==> src/rtl/bus_arbiter.sv <==
// rtl/bus_arbiter.sv - two-requester arbiter for a shared data_bus with a fixed-length access window
// Round-robin arbitration is compiled in by BUS_ARBITER_RR_EN; fixed priority (m0 first) otherwise.
module bus_arbiter #(
  parameter int ADDR_W      = 32,
  parameter int DATA_W      = 8,
  parameter int WAIT_CYCLES = 1
) (
  input  logic              clk,
  input  logic              rst_n,
  input  logic              m0_req,
  input  logic              m0_rw,
  input  logic [1:0]        m0_len,
  input  logic [ADDR_W-1:0] m0_addr,
  input  logic [DATA_W-1:0] m0_wdata,
  output logic              m0_gnt,
  output logic              m0_done,
  output logic [DATA_W-1:0] m0_rdata,
  output logic              m0_exc,
  input  logic              m1_req,
  input  logic              m1_rw,
  input  logic [1:0]        m1_len,
  input  logic [ADDR_W-1:0] m1_addr,
  input  logic [DATA_W-1:0] m1_wdata,
  output logic              m1_gnt,
  output logic              m1_done,
  output logic [DATA_W-1:0] m1_rdata,
  output logic              m1_exc,
  output logic              bus_rw,
  output logic [1:0]        bus_len,
  output logic [ADDR_W-1:0] bus_addr,
  output logic [DATA_W-1:0] bus_write,
  input  logic [DATA_W-1:0] bus_read,
  input  logic              bus_exception
);

  localparam logic [1:0] S_IDLE   = 2'd0;
  localparam logic [1:0] S_GRANT  = 2'd1;
  localparam logic [1:0] S_ACCESS = 2'd2;
  localparam logic [1:0] S_DONE   = 2'd3;

  localparam logic [3:0] LAST_CNT = 4'(WAIT_CYCLES - 1);

  logic [1:0]        state_q, state_d;
  logic              owner_q, owner_d;
  logic              ready_q;
  logic [3:0]        cnt_q, cnt_d;
  logic              bus_rw_q, bus_rw_d;
  logic [1:0]        bus_len_q, bus_len_d;
  logic [ADDR_W-1:0] bus_addr_q, bus_addr_d;
  logic [DATA_W-1:0] bus_write_q, bus_write_d;
  logic [DATA_W-1:0] m0_rdata_q, m0_rdata_d;
  logic [DATA_W-1:0] m1_rdata_q, m1_rdata_d;
  logic              exc_q, exc_d;
  logic              winner;

`ifdef BUS_ARBITER_RR_EN
  logic last_q, last_d;

  // On contention the requester that did not own the bus last time wins.
  always_comb begin
    if (m0_req && m1_req) begin
      winner = ~last_q;
    end else begin
      winner = m1_req;
    end
  end

  always_ff @(posedge clk or negedge rst_n) begin
    if (!rst_n) begin
      last_q <= 1'b1;
    end else begin
      last_q <= last_d;
    end
  end
`else
  always_comb begin
    winner = ~m0_req;
  end
`endif

  always_comb begin
    state_d     = state_q;
    owner_d     = owner_q;
    cnt_d       = cnt_q;
    bus_rw_d    = bus_rw_q;
    bus_len_d   = bus_len_q;
    bus_addr_d  = bus_addr_q;
    bus_write_d = bus_write_q;
    m0_rdata_d  = m0_rdata_q;
    m1_rdata_d  = m1_rdata_q;
    exc_d       = exc_q;
`ifdef BUS_ARBITER_RR_EN
    last_d      = last_q;
`endif
    case (state_q)
      S_IDLE: begin
        // ready_q holds off arbitration for the first edge after reset release.
        if (ready_q && (m0_req || m1_req)) begin
          state_d = S_GRANT;
          owner_d = winner;
`ifdef BUS_ARBITER_RR_EN
          last_d  = winner;
`endif
        end
      end
      S_GRANT: begin
        state_d = S_ACCESS;
        cnt_d   = 4'd0;
        if (owner_q) begin
          bus_rw_d    = m1_rw;
          bus_len_d   = m1_len;
          bus_addr_d  = m1_addr;
          bus_write_d = m1_wdata;
        end else begin
          bus_rw_d    = m0_rw;
          bus_len_d   = m0_len;
          bus_addr_d  = m0_addr;
          bus_write_d = m0_wdata;
        end
      end
      S_ACCESS: begin
        if (cnt_q == LAST_CNT) begin
          state_d     = S_DONE;
          cnt_d       = 4'd0;
          bus_rw_d    = 1'b0;
          bus_len_d   = 2'd0;
          bus_addr_d  = '0;
          bus_write_d = '0;
          exc_d       = bus_exception;
          if (owner_q) begin
            m1_rdata_d = bus_read;
          end else begin
            m0_rdata_d = bus_read;
          end
        end else begin
          cnt_d = cnt_q + 4'd1;
        end
      end
      S_DONE: begin
        state_d = S_IDLE;
        exc_d   = 1'b0;
      end
      default: begin
        state_d = S_IDLE;
      end
    endcase
  end

  always_ff @(posedge clk or negedge rst_n) begin
    if (!rst_n) begin
      state_q     <= S_IDLE;
      owner_q     <= 1'b0;
      ready_q     <= 1'b0;
      cnt_q       <= 4'd0;
      bus_rw_q    <= 1'b0;
      bus_len_q   <= 2'd0;
      bus_addr_q  <= '0;
      bus_write_q <= '0;
      m0_rdata_q  <= '0;
      m1_rdata_q  <= '0;
      exc_q       <= 1'b0;
    end else begin
      state_q     <= state_d;
      owner_q     <= owner_d;
      ready_q     <= 1'b1;
      cnt_q       <= cnt_d;
      bus_rw_q    <= bus_rw_d;
      bus_len_q   <= bus_len_d;
      bus_addr_q  <= bus_addr_d;
      bus_write_q <= bus_write_d;
      m0_rdata_q  <= m0_rdata_d;
      m1_rdata_q  <= m1_rdata_d;
      exc_q       <= exc_d;
    end
  end

  // Grant/done decode purely from state so reset clears them without a clock edge.
  always_comb begin
    m0_gnt    = (state_q != S_IDLE) && !owner_q;
    m1_gnt    = (state_q != S_IDLE) && owner_q;
    m0_done   = (state_q == S_DONE) && !owner_q;
    m1_done   = (state_q == S_DONE) && owner_q;
    m0_exc    = m0_done && exc_q;
    m1_exc    = m1_done && exc_q;
    m0_rdata  = m0_rdata_q;
    m1_rdata  = m1_rdata_q;
    bus_rw    = bus_rw_q;
    bus_len   = bus_len_q;
    bus_addr  = bus_addr_q;
    bus_write = bus_write_q;
  end

endmodule
==> config.mk <==
export PLATFORM = asap7
export DESIGN_NAME = bus_arbiter
export DESIGN_NICKNAME = d
export VERILOG_FILES = /design/src/rtl/bus_arbiter.sv
export SDC_FILE = /design/constraint.sdc
export NUM_CORES = 1
export LEC_CHECK = 0
export BUFFER_PORTS_ARGS = -buffer_cell BUFx2_ASAP7_75t_R
export CAP_MARGIN = 10
export CORE_UTILIZATION = 50
export CORNER = BC
export CTS_CLUSTER_DIAMETER = 8
export CTS_CLUSTER_SIZE = 30
export DETAILED_ROUTE_END_ITERATION = 8
export PLACE_DENSITY = 0.8
export SYNTH_ARGS = -nofsm -noshare
export SYNTH_HDL_FRONTEND = slang
export SYNTH_SLANG_ARGS = --single-unit
==> constraint.sdc <==
# times in ps, capacitances in fF
create_clock -name clk -period 335 [get_ports clk]
set_clock_uncertainty 15 [all_clocks]
set_input_delay 33.5 -clock clk [delete_from_list [all_inputs] [get_ports clk]]
set_output_delay 33.5 -clock clk [all_outputs]
set_load 5 [all_outputs]
**Word level (Yosys, flattened, before mapping)**

Index checks and enable logic that the tools add are counted.
Widths: inputs -> output; s select.

- Output and inout bits: 65
- Register bits after elaboration: 68
- Input bits: 99

- Eq/ne operators: 5
- Bitwise logic cells: 2
- Mux-type cells: 19
- Reductions and logical operators: 20
- Add/subtract/negate cells: 1

Operators by type and width:

| kind | count |
|---|---|
| $mux 32 | 2 |
| $pmux 32 s2 | 1 |
| $mux 8 | 2 |
| $pmux 8 s2 | 1 |
| $mux 2 | 4 |
| $pmux 2 s4 | 1 |
| $pmux 4 s2 | 1 |
| $reduce_and 2->1 | 4 |
| $logic_and 1x1->1 | 7 |
| $reduce_and 3->1 | 2 |
| $reduce_bool 2->1 | 3 |
| $add 4x1->4 const B | 1 |
| $eq 2x2->1 const B | 2 |
| $logic_not 4->1 | 1 |
| $mux 4 | 1 |
| $ne 2x2->1 const B | 2 |
| $pmux 1 s2 | 2 |
| $pmux 2 s2 | 1 |
| $mux 1 | 3 |
| $eq 2x1->1 const B | 1 |
| $logic_not 2->1 | 1 |
| $not 1->1 | 2 |
| $logic_not 1->1 | 1 |
| $logic_or 1x1->1 | 1 |

**Logic depth before layout (Yosys ltp)**

Gate-level depths: netlist (run 1).

- Depth in word-level cells: 4
- Depth in mapped cells: 7

**Least setup slack after synthesis (run 1)**

OpenSTA, ideal clock, no wires.

- Path type: reg-to-reg
- Start: reg cnt_q[2]
- End: reg m1_rdata_q[1] (netlist: m1_rdata[1])
- Cell stages (with the launch flop): 6
- Path slack: 149.0 ps
- Arrival time: 156.3 ps
- Buffers on the path: 2
- Setup time: 14.8 ps
- Cell sequence: DFFASRHQNx1 > AND4x1 > BUFx6f > BUFx3 > AND5x1 > AO21x1

- Word-level cells in the longest chain between the ends: 2

RTL lines:

| item | line | text |
|---|---|---|
| start, declared | 46 | `logic [3:0] cnt_q, cnt_d;` |
| start signal, assigned | 166 | `cnt_q <= cnt_d;` |
| $logic_not 4->1 | 122 | `if (cnt_q == LAST_CNT) begin` |
| $reduce_and 3->1 (no source line) | n/a |  |
| end signal, assigned | 172 | `m1_rdata_q <= m1_rdata_d;` |
| end, declared | 52 | `logic [DATA_W-1:0] m1_rdata_q, m1_rdata_d;` |

No other way between the ends.
A chain may end at the register's enable or synchronous reset.

**Worst setup path in the final report (run 1)**

- Start: reg state_q[0]
- End: out m0_done

- Word-level cells in the longest chain between the ends: 2

RTL lines:

| item | line | text |
|---|---|---|
| start, declared | 43 | `logic [1:0] state_q, state_d;` |
| start signal, assigned | 163 | `state_q <= state_d;` |
| $eq 2x2->1 | 181 | `m0_done = (state_q == S_DONE) && !owner_q;` |
| $logic_and 1x1->1 | 181 |  |
| end, declared | 16 | `output logic m0_done,` |

No other way between the ends.

==> results by stage, run 1 <==
Pwr:
- The worst-case vdd ir drop is 8048 uV.
- The static leakage is 40.07 nW.
- The power density of the placed cells is roughly 23000 nW/um^2.

STA:
- Setup repair after global routing left no endpoint under its margin.
- The final-report setup violation count is 0.
- The worst relative slew slack is a little under a third.
- The measured slew at the worst slew-check pin is ~220 ps.
- The post-route clock period utilization is approximately 80%.
- The total negative setup slack is 0 ps.
- The minimum clock period is 268.4 ps.
- The number of pins with negative max-slew slack in the final report is 0.
- The number of hold violations in the final report was 0.
- The maximum clock frequency is 3725 MHz.

Clock tree:
- Clock latency on the worst-skew pair, taken at its later pin, is ~45 ps.
- The number of instances resized during post-cts repair is 0.
- The maximum count of clock buffers along a single path is 2.
- Clock tree synthesis selected as its root buffer the cell BUFx4_ASAP7_75t_R.
- The total number of H-tree levels is 3.
- The setup fix buffers added after clock tree synthesis is 0.
- After clock tree synthesis, the clock-pin slew on the worst setup and hold paths is between 15 and 20 ps.
- The number of hold buffers added after CTS is approximately 140.
- The CTS tree is built.
- The clock buffer count from CTS is 9.
- The number of clock sinks is approximately 70.

GRT:
- The number of global-route vias before repair came to ~5.3k.
- Across every metal layer, demand over resource in global routing totals between 10 and 15%.
- Entering global routing, the biggest net connects a little under 70 pins.
- The global-route wire length before repair is around 2400 um.
- Global routing finished with a remaining overflow of 0.

Place:
- Buffers placed on the I/O ports in this run total between 150 and 200.
- The placed cell area is 73.40 um^2.
- The final weighted congestion in routability-driven placement is ~0.55.
- The detailed-placement wirelength estimate is about 1000 um.

Synth:
- The average size of a mapped cell is around 0.14 um^2.
- The dominant register cell in the synthesized netlist is DFFASRHQNx1_ASAP7_75t_R.
- The number of different library cells used by synthesis comes to 29.
- The fraction of registers with async set/reset is 100.0%.
- The synthesis-stage register bit count is 68.
- The cell area that synthesis handed to floorplanning was a little under 60 um^2.
- The cell type with the highest aggregate area in the netlist is DFFASRHQNx1_ASAP7_75t_R.
- In the synthesized netlist, the number of instances is 427.
- The number of warnings printed during yosys synthesis is 1.
- In this run the biggest area consumer among cell types represents between 40% and 50% of the synthesized area.
- In the post-synthesis netlist, the biggest area contributors are DFFASRHQNx1_ASAP7_75t_R, OAI22x1_ASAP7_75t_R, AO21x1_ASAP7_75t_R.
- The sequential fraction of the synthesis area is 43.40%.

Floorplanning:
- Measured along the x axis, the die boundary spans 12.90 um.
- The vertical extent of the die is about 13 um.
- The die covers between 150 and 200 um^2.
- 164 I/O pins were placed.
- The initial core utilization is between 50% and 60%.
- The core box area is about 120 um^2.
- The count of standard-cell rows is 40.

Critical path:
- The critical register-to-register path startpoint is cnt_q[0].
- The critical path is of the register to output port type.
- The critical path starts at state_q[0].
- The worst stage delay on the critical path is ~64 ps.
- The register-to-register setup slack is between 70 and 80 ps.
- The highest-delay cell along the critical path is DFFASRHQNx1_ASAP7_75t_R.
- The type of origin of the critical path is a register.
- The number of cells on the worst reg-to-reg path is 4.
- STA puts the critical path data arrival time at around 220 ps.
- Of all nets on the critical path, the largest fanout is 46.
- Following the worst setup path forward leads to its endpoint at m0_done.
- The critical path goes through INVx2 -> AND3x1 -> BUFx2.
- In this run the critical register-to-register path is captured at bus_len[0].
- Data on the critical path is required at its endpoint by ~290 ps.
- The worst setup path is captured at an output port.

Finish:
- The area overhead of the layout relative to synthesis is 43.23%.
- In the final layout, the share of cells above drive strength 1 is between 40% and 50%.
- The total inserted antenna cells is 0.
- The post-route cell area is between 80 and 90 um^2.
- The total number of nets in the final design is between 800 and 900.

Routing:
- Dividing the detail-routed wire length by the instance count gives 1.760 um.
- The total length of routed wires is roughly 1500 um.
- The final antenna-violating net count is 0.
- The routed via count divided by cell count is between 6 and 7.
- The detailed router finished its first iteration with 160 violations.
- The final routed DRC violation total is 0.
- For this block, the via count after detailed routing is between 5k and 6k.
- Before antenna repair, the detailed router went through 3 iterations.

Run:
- The number of max-cap violations is 0.

Outcome:
- The flow ran to the end, and the final reports show no timing, DRC or antenna violations.

Min path:
- The path category of the worst min-delay check is input pin to register.
## state kept, by name (all words and copies together) (netlist names), 2 cells and up
register and cells:
bus_write 8, m0_rdata 8, cnt_q 4, bus_len 2, bus_addr 32, state_q 2, m1_rdata 8
## layout make-up
type                    count  area (um^2)
multi-input cells         245        26.32
fillers                   554        32.15
well taps                  80        2.333
inverters                  73        3.222
clock inverters             1      0.07290
repair buffers            309        22.72
clock buffers              13        1.618
flip-flops and latches     68        25.78
tie cells                  69        3.018
## Yosys cell counts (all sizes together), types with 2 or more instances
master / instances
OA21: 2
OR4: 4
OAI21: 2
OA211: 4
OR3: 4
AO21: 62
DFFASRHQN: 68
AND4: 2
NAND2: 3
AOI21: 44
AND3: 2
AND5: 16
BUF: 40
AND2: 48
INV: 73
NOR2: 3
OAI22: 43
OR2: 2
## where the power goes
part           internal [mW]  switching, mW
logic                  0.508          0.771
clock network          0.119          0.102
registers              0.410         0.0579
## cells by family after synthesis
kind of cell	share of synthesized area [%]
simple gates	13.65
other cells	0.07364
flops	43.40
compound gates	30.29
buf+inv	12.32
xor+xnor	0.2700
## worst max-delay path: cells and delay by family, from the launching register on
| family | cells | cell delay (ps) |
|---|---|---|
| buffers and inverters | 2 | 76 |
| DFF | 1 | 64 |
| and+or+nand+nor | 1 | 32 |
## routing by layer
layer  wire [um]  vias up  global-route usage (%)
M7             0        -                       0
M6             0        0                       0
M5            93        0                   4.422
M4           183      109                   3.391
M3           742      393                   23.08
M2           490     2816                   23.87
M1             -     2072                       -
## worst min-delay path by stage
stage                           start     endpoint  cells past startpoint
after floorplan                 rst_n  bus_addr[0]                      0
after global placement    m0_rdata[1]  m0_rdata[1]                      1
after detailed placement  m0_rdata[1]  m0_rdata[1]                      1
after CTS                 bus_read[4]  m1_rdata[4]                      3
after global routing      bus_read[1]  m1_rdata[1]                      3
final                     bus_read[1]  m1_rdata[1]                      3
## through the flow
stage               power [mW]  hold WS [ps]  utilization (%)  setup slack, ps  instances
detailed placement       1.643         24.90            62.61            79.30        707
floorplan                1.497         1.597                -            149.0        495
CTS                      1.966       0.05562            72.45            57.25        856
finish                   1.968         1.729            72.57            66.56        858
global placement         1.625         24.30            62.61            82.67        707
global route             2.036        0.2793            72.57            57.00        858
## placed cells by master (no fill, tap or decap), types with 3 or more instances in the layout
cell	Yosys	layout
AND2x2_ASAP7_75t_R	48	48
AND5x1_ASAP7_75t_R	16	16
AO21x1_ASAP7_75t_R	62	62
AOI21x1_ASAP7_75t_R	44	44
BUFx2_ASAP7_75t_R	30	300
BUFx3_ASAP7_75t_R	2	8
BUFx4_ASAP7_75t_R	0	9
BUFx8_ASAP7_75t_R	0	4
DFFASRHQNx1_ASAP7_75t_R	68	68
INVx1_ASAP7_75t_R	72	71
NOR2x1_ASAP7_75t_R	3	3
OA211x2_ASAP7_75t_R	4	4
OAI22x1_ASAP7_75t_R	43	43
OR4x1_ASAP7_75t_R	4	4
TIEHIx1_ASAP7_75t_R	1	69
(Power assumes the default switching activity.)
==> run 2, diff against run 1 <==
- CORE_UTILIZATION: 50 -> 47
- PLACE_DENSITY: 0.8 -> 0.79
- clock period: 335 -> 240 ps (I/O delays scaled with it)
==> results by stage, run 2 (same netlist as run 1, synthesis figures left out) <==
Outcome:
- Run status: finished, final reports clean (unchanged).

Pwr:
- The static leakage is 44.65 nW (was 40.07 nW).
- The power density of the placed cells is 33140 nW/um^2 (was 23140 nW/um^2).
- The combinational share of power came to 67.1% (was 65.0%).
- The relative contribution of the clock network to total power came to 11.2% (about the same).
- The total internal power came to 1.642 mW (was 1.037 mW).
- The net switching share of the total power is 45.45% (was 47.30%).
- The net switching power figure is 1.368 mW (was 0.9309 mW).
- The worst-case vdd ir drop is 14800 uV (was 8048 uV).
- The sequential share of power is 21.7% (was 23.8%).

Routing:
- The final routed DRC violation total is 0 (unchanged).
- The final antenna-violating net count was 0 (unchanged).
- The vias after detailed routing is 5867 (was 5390).
- The detailed-route wire length per cell is 1.805 um (was 1.760 um).
- The routed via count divided by cell count came to 6.322 (was 6.282).
- The number of iterations in the first detailed-routing pass is 4 (was 3).
- The total length of routed wires came to 1675 um (was 1510 um).
- The DRC marker count from the first detailed-route iteration is 138 (was 160).

Critical path:
- The critical path class is register to output port (unchanged).
- The depth of the worst register-to-register path came to 6 (was 4).
- The arrival time at the worst endpoint is 192 ps (was 220 ps).
- The type of origin of the critical path is a register (unchanged).
- The gate family responsible for the most delay along the worst path is flip-flops (was buffers and inverters).
- The worst stage delay on the critical path is 51 ps (was 64 ps).
- The highest-delay cell along the critical path is DFFASRHQNx1_ASAP7_75t_R (unchanged).
- The end of the worst register-to-register path was bus_addr[13] (was bus_len[0]).
- The critical register-to-register path startpoint is owner_q (was cnt_q[0]).
- The register-to-register setup slack is 22 ps (was 75 ps).
- The maximum fanout encountered on the critical timing path is 24 (was 46).
- Ordered cell list for the critical path: BUFx6f -> OR3x1 -> OR2x2 -> INVx1 -> BUFx2 (was INVx2 -> AND3x1 -> BUFx2).
- The number of buffers and inverters on the critical path is 3 (was 2).
- The kind of end point of the critical path is an output port (unchanged).
- The required arrival time at the worst endpoint is 201 ps (was 287 ps).

Clock tree:
- The CTS tree is built (unchanged).
- The buffer type at the clock tree root is BUFx4_ASAP7_75t_R (unchanged).
- The total number of H-tree levels is 3 (unchanged).
- The clock transition at the registers of the reported paths is 16 ps (about the same).
- The maximum count of clock buffers along a single path is 2 (unchanged).
- The clock buffer count from CTS came to 9 (unchanged).
- The latest clock arrival within the worst-skew pair is 46 ps (was 45 ps).
- The number of clock sinks is 68 (unchanged).

Finish:
- The area overhead of the layout relative to synthesis was 52.90% (was 43.23%).
- The post-layout utilization of the core came to 73.39% (was 72.57%).
- The flip-flop count of the largest register after layout was 32 (unchanged).
- The ratio of cells with drive above 1 in the final layout is 53.66% (was 49.61%).
- The total number of nets in the final design came to 941 (was 874).
- Commonest cells after routing, fill and taps aside: BUFx2_ASAP7_75t_R, INVx1_ASAP7_75t_R, TIEHIx1_ASAP7_75t_R (unchanged).
- The leading cell type in the layout, fill and taps excluded was BUFx2_ASAP7_75t_R (unchanged).
- The total inserted antenna cells is 0 (unchanged).

GRT:
- The number of global-route vias before repair is 5493 (was 5297).
- The combined global-route utilization of all metal layers is 11.41% (was 11.15%).
- The residual overflow from global routing is 0 (unchanged).
- The maximum number of pins on one net before global-route repair is 35 (was 69).
- The global-route wire length before repair was 2637 um (was 2437 um).

Min path:
- The path category of the worst min-delay check is input pin to asynchronous set/reset pin (was input pin to register).

Place:
- The final weighted congestion in routability-driven placement is 0.5386 (was 0.5517).
- The detailed-placement wirelength estimate is 1076 um (was 990.5 um).
- The number of buffer cells added on primary ports is 163 (unchanged).

Run:
- The number of max-cap violations is 0 (unchanged).

STA:
- The number of pins with negative max-slew slack in the final report is 0 (unchanged).
- The worst path in the final design needs a cycle of around 230 ps, including I/O delays and setup.
- The total negative setup slack is 0 ps (unchanged).
- The maximum clock frequency is 4328 MHz.
- The final-report setup violation count is 0 (unchanged).
- The measured slew at the worst slew-check pin was 71.47 ps (was 221.2 ps).
- Setup repair after global routing missed its margin: false (unchanged).
- The worst path uses 96.28% of the clock period.
- The number of hold violations in the final report came to 0 (unchanged).
- The worst relative slew slack is 77.67% (was 30.88%).

Floorplanning:
- The die footprint is 175.3 um^2 (was 166.4 um^2).
- The total I/O pin count was 164 (unchanged).
- The initial core utilization was 48.00% (was 50.67%).
- The core box area is 123.7 um^2 (was 117.2 um^2).
- The chip width is 13.24 um (was 12.90 um).
- The count of standard-cell rows is 41 (was 40).
- The vertical extent of the die is 13.24 um (was 12.90 um).
[run 2: how the worst max path moves through the flow]
stage | startpoint | end | slack [ps] | cells past startpoint
final | owner_q | m1_exc | 9 | 5
after global routing | owner_q | m0_exc | 0.2 | 4
after CTS | owner_q | m1_exc | 2 | 5
after detailed placement | cnt_q[2] | bus_addr[25] | 43 | 4
after global placement | state_q[0] | m0_done | 47 | 4
after floorplan | cnt_q[2] | m1_rdata[1] | 54 | 5
[run 2: tightest hold or removal path: stages]
cell and delay, ps:
BUFx2_ASAP7_75t_R 10, BUFx2_ASAP7_75t_R 12, BUFx2_ASAP7_75t_R 16, BUFx6f_ASAP7_75t_R 22
[run 2: area by class of cell]
class	instances	area, um^2
inverters	73	3.222
clock buffers	15	1.881
tie cells	69	3.018
repair buffers	376	28.21
multi-input cells	245	26.32
flip-flops and latches	68	25.78
well taps	82	2.391
fillers	567	32.92
[run 2: through the flow]
stage / hold WS, ps / area, um^2 / worst slack [ps] / power [mW] / instances
final: 1.876 / 90.82 / 8.925 / 3.010 / 928
after global routing: -0.06394 / 90.82 / 0.1554 / 3.111 / 928
after CTS: -23.81 / 87.92 / 1.672 / 2.939 / 889
after detailed placement: 16.33 / 74.62 / 43.34 / 2.330 / 719
after global placement: 16.34 / 74.62 / 46.95 / 2.305 / 719
after floorplan: -7.904 / 62.37 / 53.95 / 2.089 / 495
[run 2: repair_timing]
item | 4_1_cts | 5_1_grt
hold endpoints to repair | 76 | 24
setup endpoints to repair | 2 | 1
hold buffers | 151 | 39
setup buffers | 4 | 0
resized for setup | 0 | 3
pin swaps | 0 | 0
[run 2: power by group through the flow]
stage	combinational (mW)	sequential, mW	clock (mW)
floorplan	1.45	0.644	0
global placement	1.64	0.669	0
detailed placement	1.66	0.671	0
CTS	1.95	0.652	0.340
global route	2.10	0.661	0.354
finish	2.02	0.653	0.338
[run 2: routing by layer]
| layer | wire (um) | up-vias | track usage [%] |
|---|---|---|---|
| M7 | 0 | - | 0 |
| M4 | 161 | 102 | 2.991 |
| M2 | 565 | 3101 | 25.04 |
| M3 | 847 | 457 | 23.45 |
| M5 | 100 | 0 | 4.545 |
| M6 | 0 | 0 | 0 |
| M1 | - | 2207 | - |
==> run 3, diff against run 2 <==
- ABC_AREA: default -> 1
- ABC_CLOCK_PERIOD_IN_PS: default -> 240
==> results by stage, run 3 <==
Clock tree:
- The clock buffer count from CTS is 9 (unchanged).
- The number of clock sinks was 68 (unchanged).
- The maximum count of clock buffers along a single path is 2 (unchanged).
- The latest clock arrival within the worst-skew pair came to 45 ps (was 46 ps).
- The clock transition at the registers of the reported paths was 17 ps (was 16 ps).
- The total number of H-tree levels is 3 (unchanged).
- The setup fix buffers added after clock tree synthesis is 0 (was 4).
- The CTS tree is built (unchanged).
- The buffer type at the clock tree root is BUFx4_ASAP7_75t_R (unchanged).

Routing:
- The final antenna-violating net count is 0 (unchanged).
- The routed via count divided by cell count is 5.781 (was 6.322).
- The DRC marker count from the first detailed-route iteration is 73 (was 138).
- The detailed-route wire length per cell is 1.657 um (was 1.805 um).
- The number of iterations in the first detailed-routing pass is 4 (unchanged).
- The vias after detailed routing was 5457 (was 5867).
- The total length of routed wires was 1564 um (was 1675 um).
- The final routed DRC violation total is 0 (unchanged).

Pwr:
- The total internal power was 1.706 mW (was 1.642 mW).
- The static leakage is 45.29 nW (was 44.65 nW).
- The net switching share of the total power is 49.33% (was 45.45%).
- The power density of the placed cells is 36520 nW/um^2 (was 33140 nW/um^2).
- The relative contribution of the clock network to total power is 8.9% (was 11.2%).
- The sequential share of power is 23.1% (was 21.7%).
- The post-layout total power came to 3.366 mW (was 3.010 mW).
- The net switching power figure came to 1.660 mW (was 1.368 mW).
- The combinational share of power was 68.0% (was 67.1%).
- The worst-case vdd ir drop is 18510 uV (was 14800 uV).

Min path:
- The path category of the worst min-delay check is input pin to register (was input pin to asynchronous set/reset pin).

Critical path:
- The kind of end point of the critical path is a register (was output port).
- The worst stage delay on the critical path is 51 ps (about the same).
- The critical path class is register to register (was register to output port).
- The gate family responsible for the most delay along the worst path was buffers and inverters (was flip-flops).
- The number of buffers and inverters on the critical path was 4 (was 3).
- The maximum fanout encountered on the critical timing path is 26 (was 24).
- The required arrival time at the worst endpoint came to 257 ps (was 201 ps).
- The arrival time at the worst endpoint is 249 ps (was 192 ps).
- Ordered cell list for the critical path: INVx2 -> NAND2x1 -> BUFx6f -> NOR2x1 -> OAI21x1 -> BUFx2 -> OAI21x1 -> BUFx2 (was BUFx6f -> OR3x1 -> OR2x2 -> INVx1 -> BUFx2).
- The highest-delay cell along the critical path is DFFASRHQNx1_ASAP7_75t_R (unchanged).
- The type of origin of the critical path is a register (unchanged).

Synth:
- The most frequent cell after synthesis is OAI21x1_ASAP7_75t_R (was INVx1_ASAP7_75t_R).
- The area share of the largest cell type after synthesis came to 42.46% (was 43.40%).
- The cell area after technology mapping is 60.71 um^2 (was 59.40 um^2).
- The average size of a mapped cell is 0.1389 um^2 (was 0.1391 um^2).
- Most numerous cell types in the synthesized netlist: OAI21x1_ASAP7_75t_R, DFFASRHQNx1_ASAP7_75t_R, INVx1_ASAP7_75t_R, NAND2x1_ASAP7_75t_R, NOR2x1_ASAP7_75t_R (was INVx1_ASAP7_75t_R, DFFASRHQNx1_ASAP7_75t_R, AO21x1_ASAP7_75t_R, AND2x2_ASAP7_75t_R, AOI21x1_ASAP7_75t_R).
- The sequential fraction of the synthesis area is 42.46% (was 43.40%).
- The number of warnings printed during yosys synthesis is 1 (unchanged).
- The synthesis-stage register bit count is 68 (unchanged).
- The unique cell type count in the Yosys netlist is 22 (was 29).
- Largest cells by area after synthesis: DFFASRHQNx1_ASAP7_75t_R, OAI21x1_ASAP7_75t_R, NAND2x1_ASAP7_75t_R (was DFFASRHQNx1_ASAP7_75t_R, OAI22x1_ASAP7_75t_R, AO21x1_ASAP7_75t_R).
- The dominant register cell in the synthesized netlist was DFFASRHQNx1_ASAP7_75t_R (unchanged).
- The post-synthesis instance total is 437 (was 427).
- The fraction of registers with async set/reset is 100.0% (unchanged).
- The cell type with the highest aggregate area in the netlist was DFFASRHQNx1_ASAP7_75t_R (unchanged).

GRT:
- The number of global-route vias before repair is 5368 (was 5493).
- The combined global-route utilization of all metal layers was 10.63% (was 11.41%).
- The global-route wire length before repair is 2491 um (was 2637 um).
- The maximum number of pins on one net before global-route repair was 36 (was 35).
- The residual overflow from global routing is 0 (unchanged).

STA:
- The total negative setup slack is 0 ps (unchanged).
- The number of pins with negative max-slew slack in the final report was 0 (unchanged).
- The minimum clock period came to 231.4 ps (was 231.1 ps).
- The post-route clock period utilization is 96.43% (was 96.28%).
- Setup repair after global routing missed its margin: false (unchanged).
- The number of hold violations in the final report is 0 (unchanged).
- The worst relative slew slack came to 70.03% (was 77.67%).
- The final-report setup violation count is 0 (unchanged).
- The measured slew at the worst slew-check pin was 95.89 ps (was 71.47 ps).
- The maximum clock frequency is 4321 MHz (was 4328 MHz).

Floorplanning:
- The core box area came to 124.9 um^2 (was 123.7 um^2).
- The initial core utilization was 48.59% (was 48.00%).
- The vertical extent of the die is 13.37 um (was 13.24 um).
- The die footprint is 178.6 um^2 (was 175.3 um^2).
- The total I/O pin count is 164 (unchanged).
- The count of standard-cell rows is 41 (unchanged).
- The chip width is 13.37 um (was 13.24 um).

Finish:
- The post-route cell area is 92.16 um^2 (was 90.82 um^2).
- The post-layout utilization of the core is 73.77% (was 73.39%).
- The total number of nets in the final design was 957 (was 941).
- The flip-flop count of the largest register after layout is 32 (unchanged).
- The fill cell total of the finished layout is 585 (was 567).
- The filler-free cell count of the finished design is 944 (was 928).
- The leading cell type in the layout, fill and taps excluded is BUFx2_ASAP7_75t_R (unchanged).
- Commonest cells after routing, fill and taps aside: BUFx2_ASAP7_75t_R, OAI21x1_ASAP7_75t_R, TIEHIx1_ASAP7_75t_R (was BUFx2_ASAP7_75t_R, INVx1_ASAP7_75t_R, TIEHIx1_ASAP7_75t_R).
- The ratio of cells with drive above 1 in the final layout is 46.52% (was 53.66%).
- The total inserted antenna cells is 0 (unchanged).
- The area overhead of the layout relative to synthesis is 51.80% (was 52.90%).

Place:
- The detailed-placement wirelength estimate is 1019 um (was 1076 um).
- The number of buffer cells added on primary ports came to 163 (unchanged).
- The placed cell area is 76.59 um^2 (was 74.62 um^2).
- The final weighted congestion in routability-driven placement is 0.5277 (was 0.5386).
- The number of instances in the placed design is 738 (was 719).

Run:
- The number of max-cap violations is 0 (unchanged).

Outcome:
- Run status: finished, final reports clean (unchanged).
[run 3: logic make-up (layout without fill, tap and decap cells)]
family / count (synthesis) / in the layout / synth area share, %
simple gates: 150 / 150 / 24.66
compound gates: 125 / 125 / 23.17
buf+inv: 93 / 450 / 9.630
flops: 68 / 68 / 42.46
other cells: 1 / 69 / 0.07205
[run 3: per-layer routing]
layer,vias up,wire length [um],global-route usage [%]
M1,2138,-,-
M2,2848,550,22.79
M3,396,790,22.53
M4,75,150,3.177
M5,0,73,3.479
M6,0,0,0
M7,-,0,0
[run 3: worst paths after layout]
| kind | to | from | slack [ps] | cells after the start |
|---|---|---|---|---|
| max | bus_addr[31] | state_q[0] | 9 | 8 |
| min | bus_addr[20] | m1_addr[20] | 0.4 | 5 |
| max reg2reg | bus_addr[31] | state_q[0] | 9 | 8 |
| min reg2reg | bus_len[0] | bus_len[0] | 24 | 1 |
| max in group asynchronous | state_q[1] | rst_n | 177 | 4 |
| min in group asynchronous | bus_addr[2] | rst_n | 1 | 4 |
[run 3: cell type report]
class                   count  area, um^2  area share (%)
flip-flops and latches     68       25.78           27.97
well taps                  82       2.391           2.595
tie cells                  69       3.018           3.275
inverters                  67       2.960           3.212
clock buffers              12       1.400           1.519
multi-input cells         275       29.04           31.51
repair buffers            368       27.32           29.65
clock inverters             3      0.2479          0.2689
[run 3: power by group through the flow]
| stage | sequential (mW) | combinational, mW | clock, mW |
|---|---|---|---|
| 2_1_floorplan | 0.775 | 1.64 | 0 |
| 3_3_place_gp | 0.783 | 1.89 | 0 |
| 3_5_place_dp | 0.788 | 1.92 | 0 |
| 4_1_cts | 0.776 | 2.18 | 0.305 |
| 5_1_grt | 0.787 | 2.39 | 0.316 |
| 6_report | 0.777 | 2.29 | 0.300 |
[run 3: worst reg2reg max path, stage delays in order (launching register included)]
cell                     delay, ps
DFFASRHQNx1_ASAP7_75t_R         51
INVx2_ASAP7_75t_R               17
NAND2x1_ASAP7_75t_R             26
BUFx6f_ASAP7_75t_R              30
NOR2x1_ASAP7_75t_R              30
OAI21x1_ASAP7_75t_R             11
BUFx2_ASAP7_75t_R               17
OAI21x1_ASAP7_75t_R              5
BUFx2_ASAP7_75t_R               15
[run 3: through the flow]
stage	setup slack, ps	hold slack, ps
2_1_floorplan	37.18	-7.904
3_3_place_gp	38.42	22.71
3_5_place_dp	31.72	23.04
4_1_cts	10.72	-13.83
5_1_grt	3.793	-1.118
6_report	8.573	0.3536
[run 3: repair_timing]
| item | CTS | global route |
|---|---|---|
| endpoints found under the hold margin | 130 | 12 |
| hold buffers | 151 | 40 |
| resized for setup | 0 | 0 |
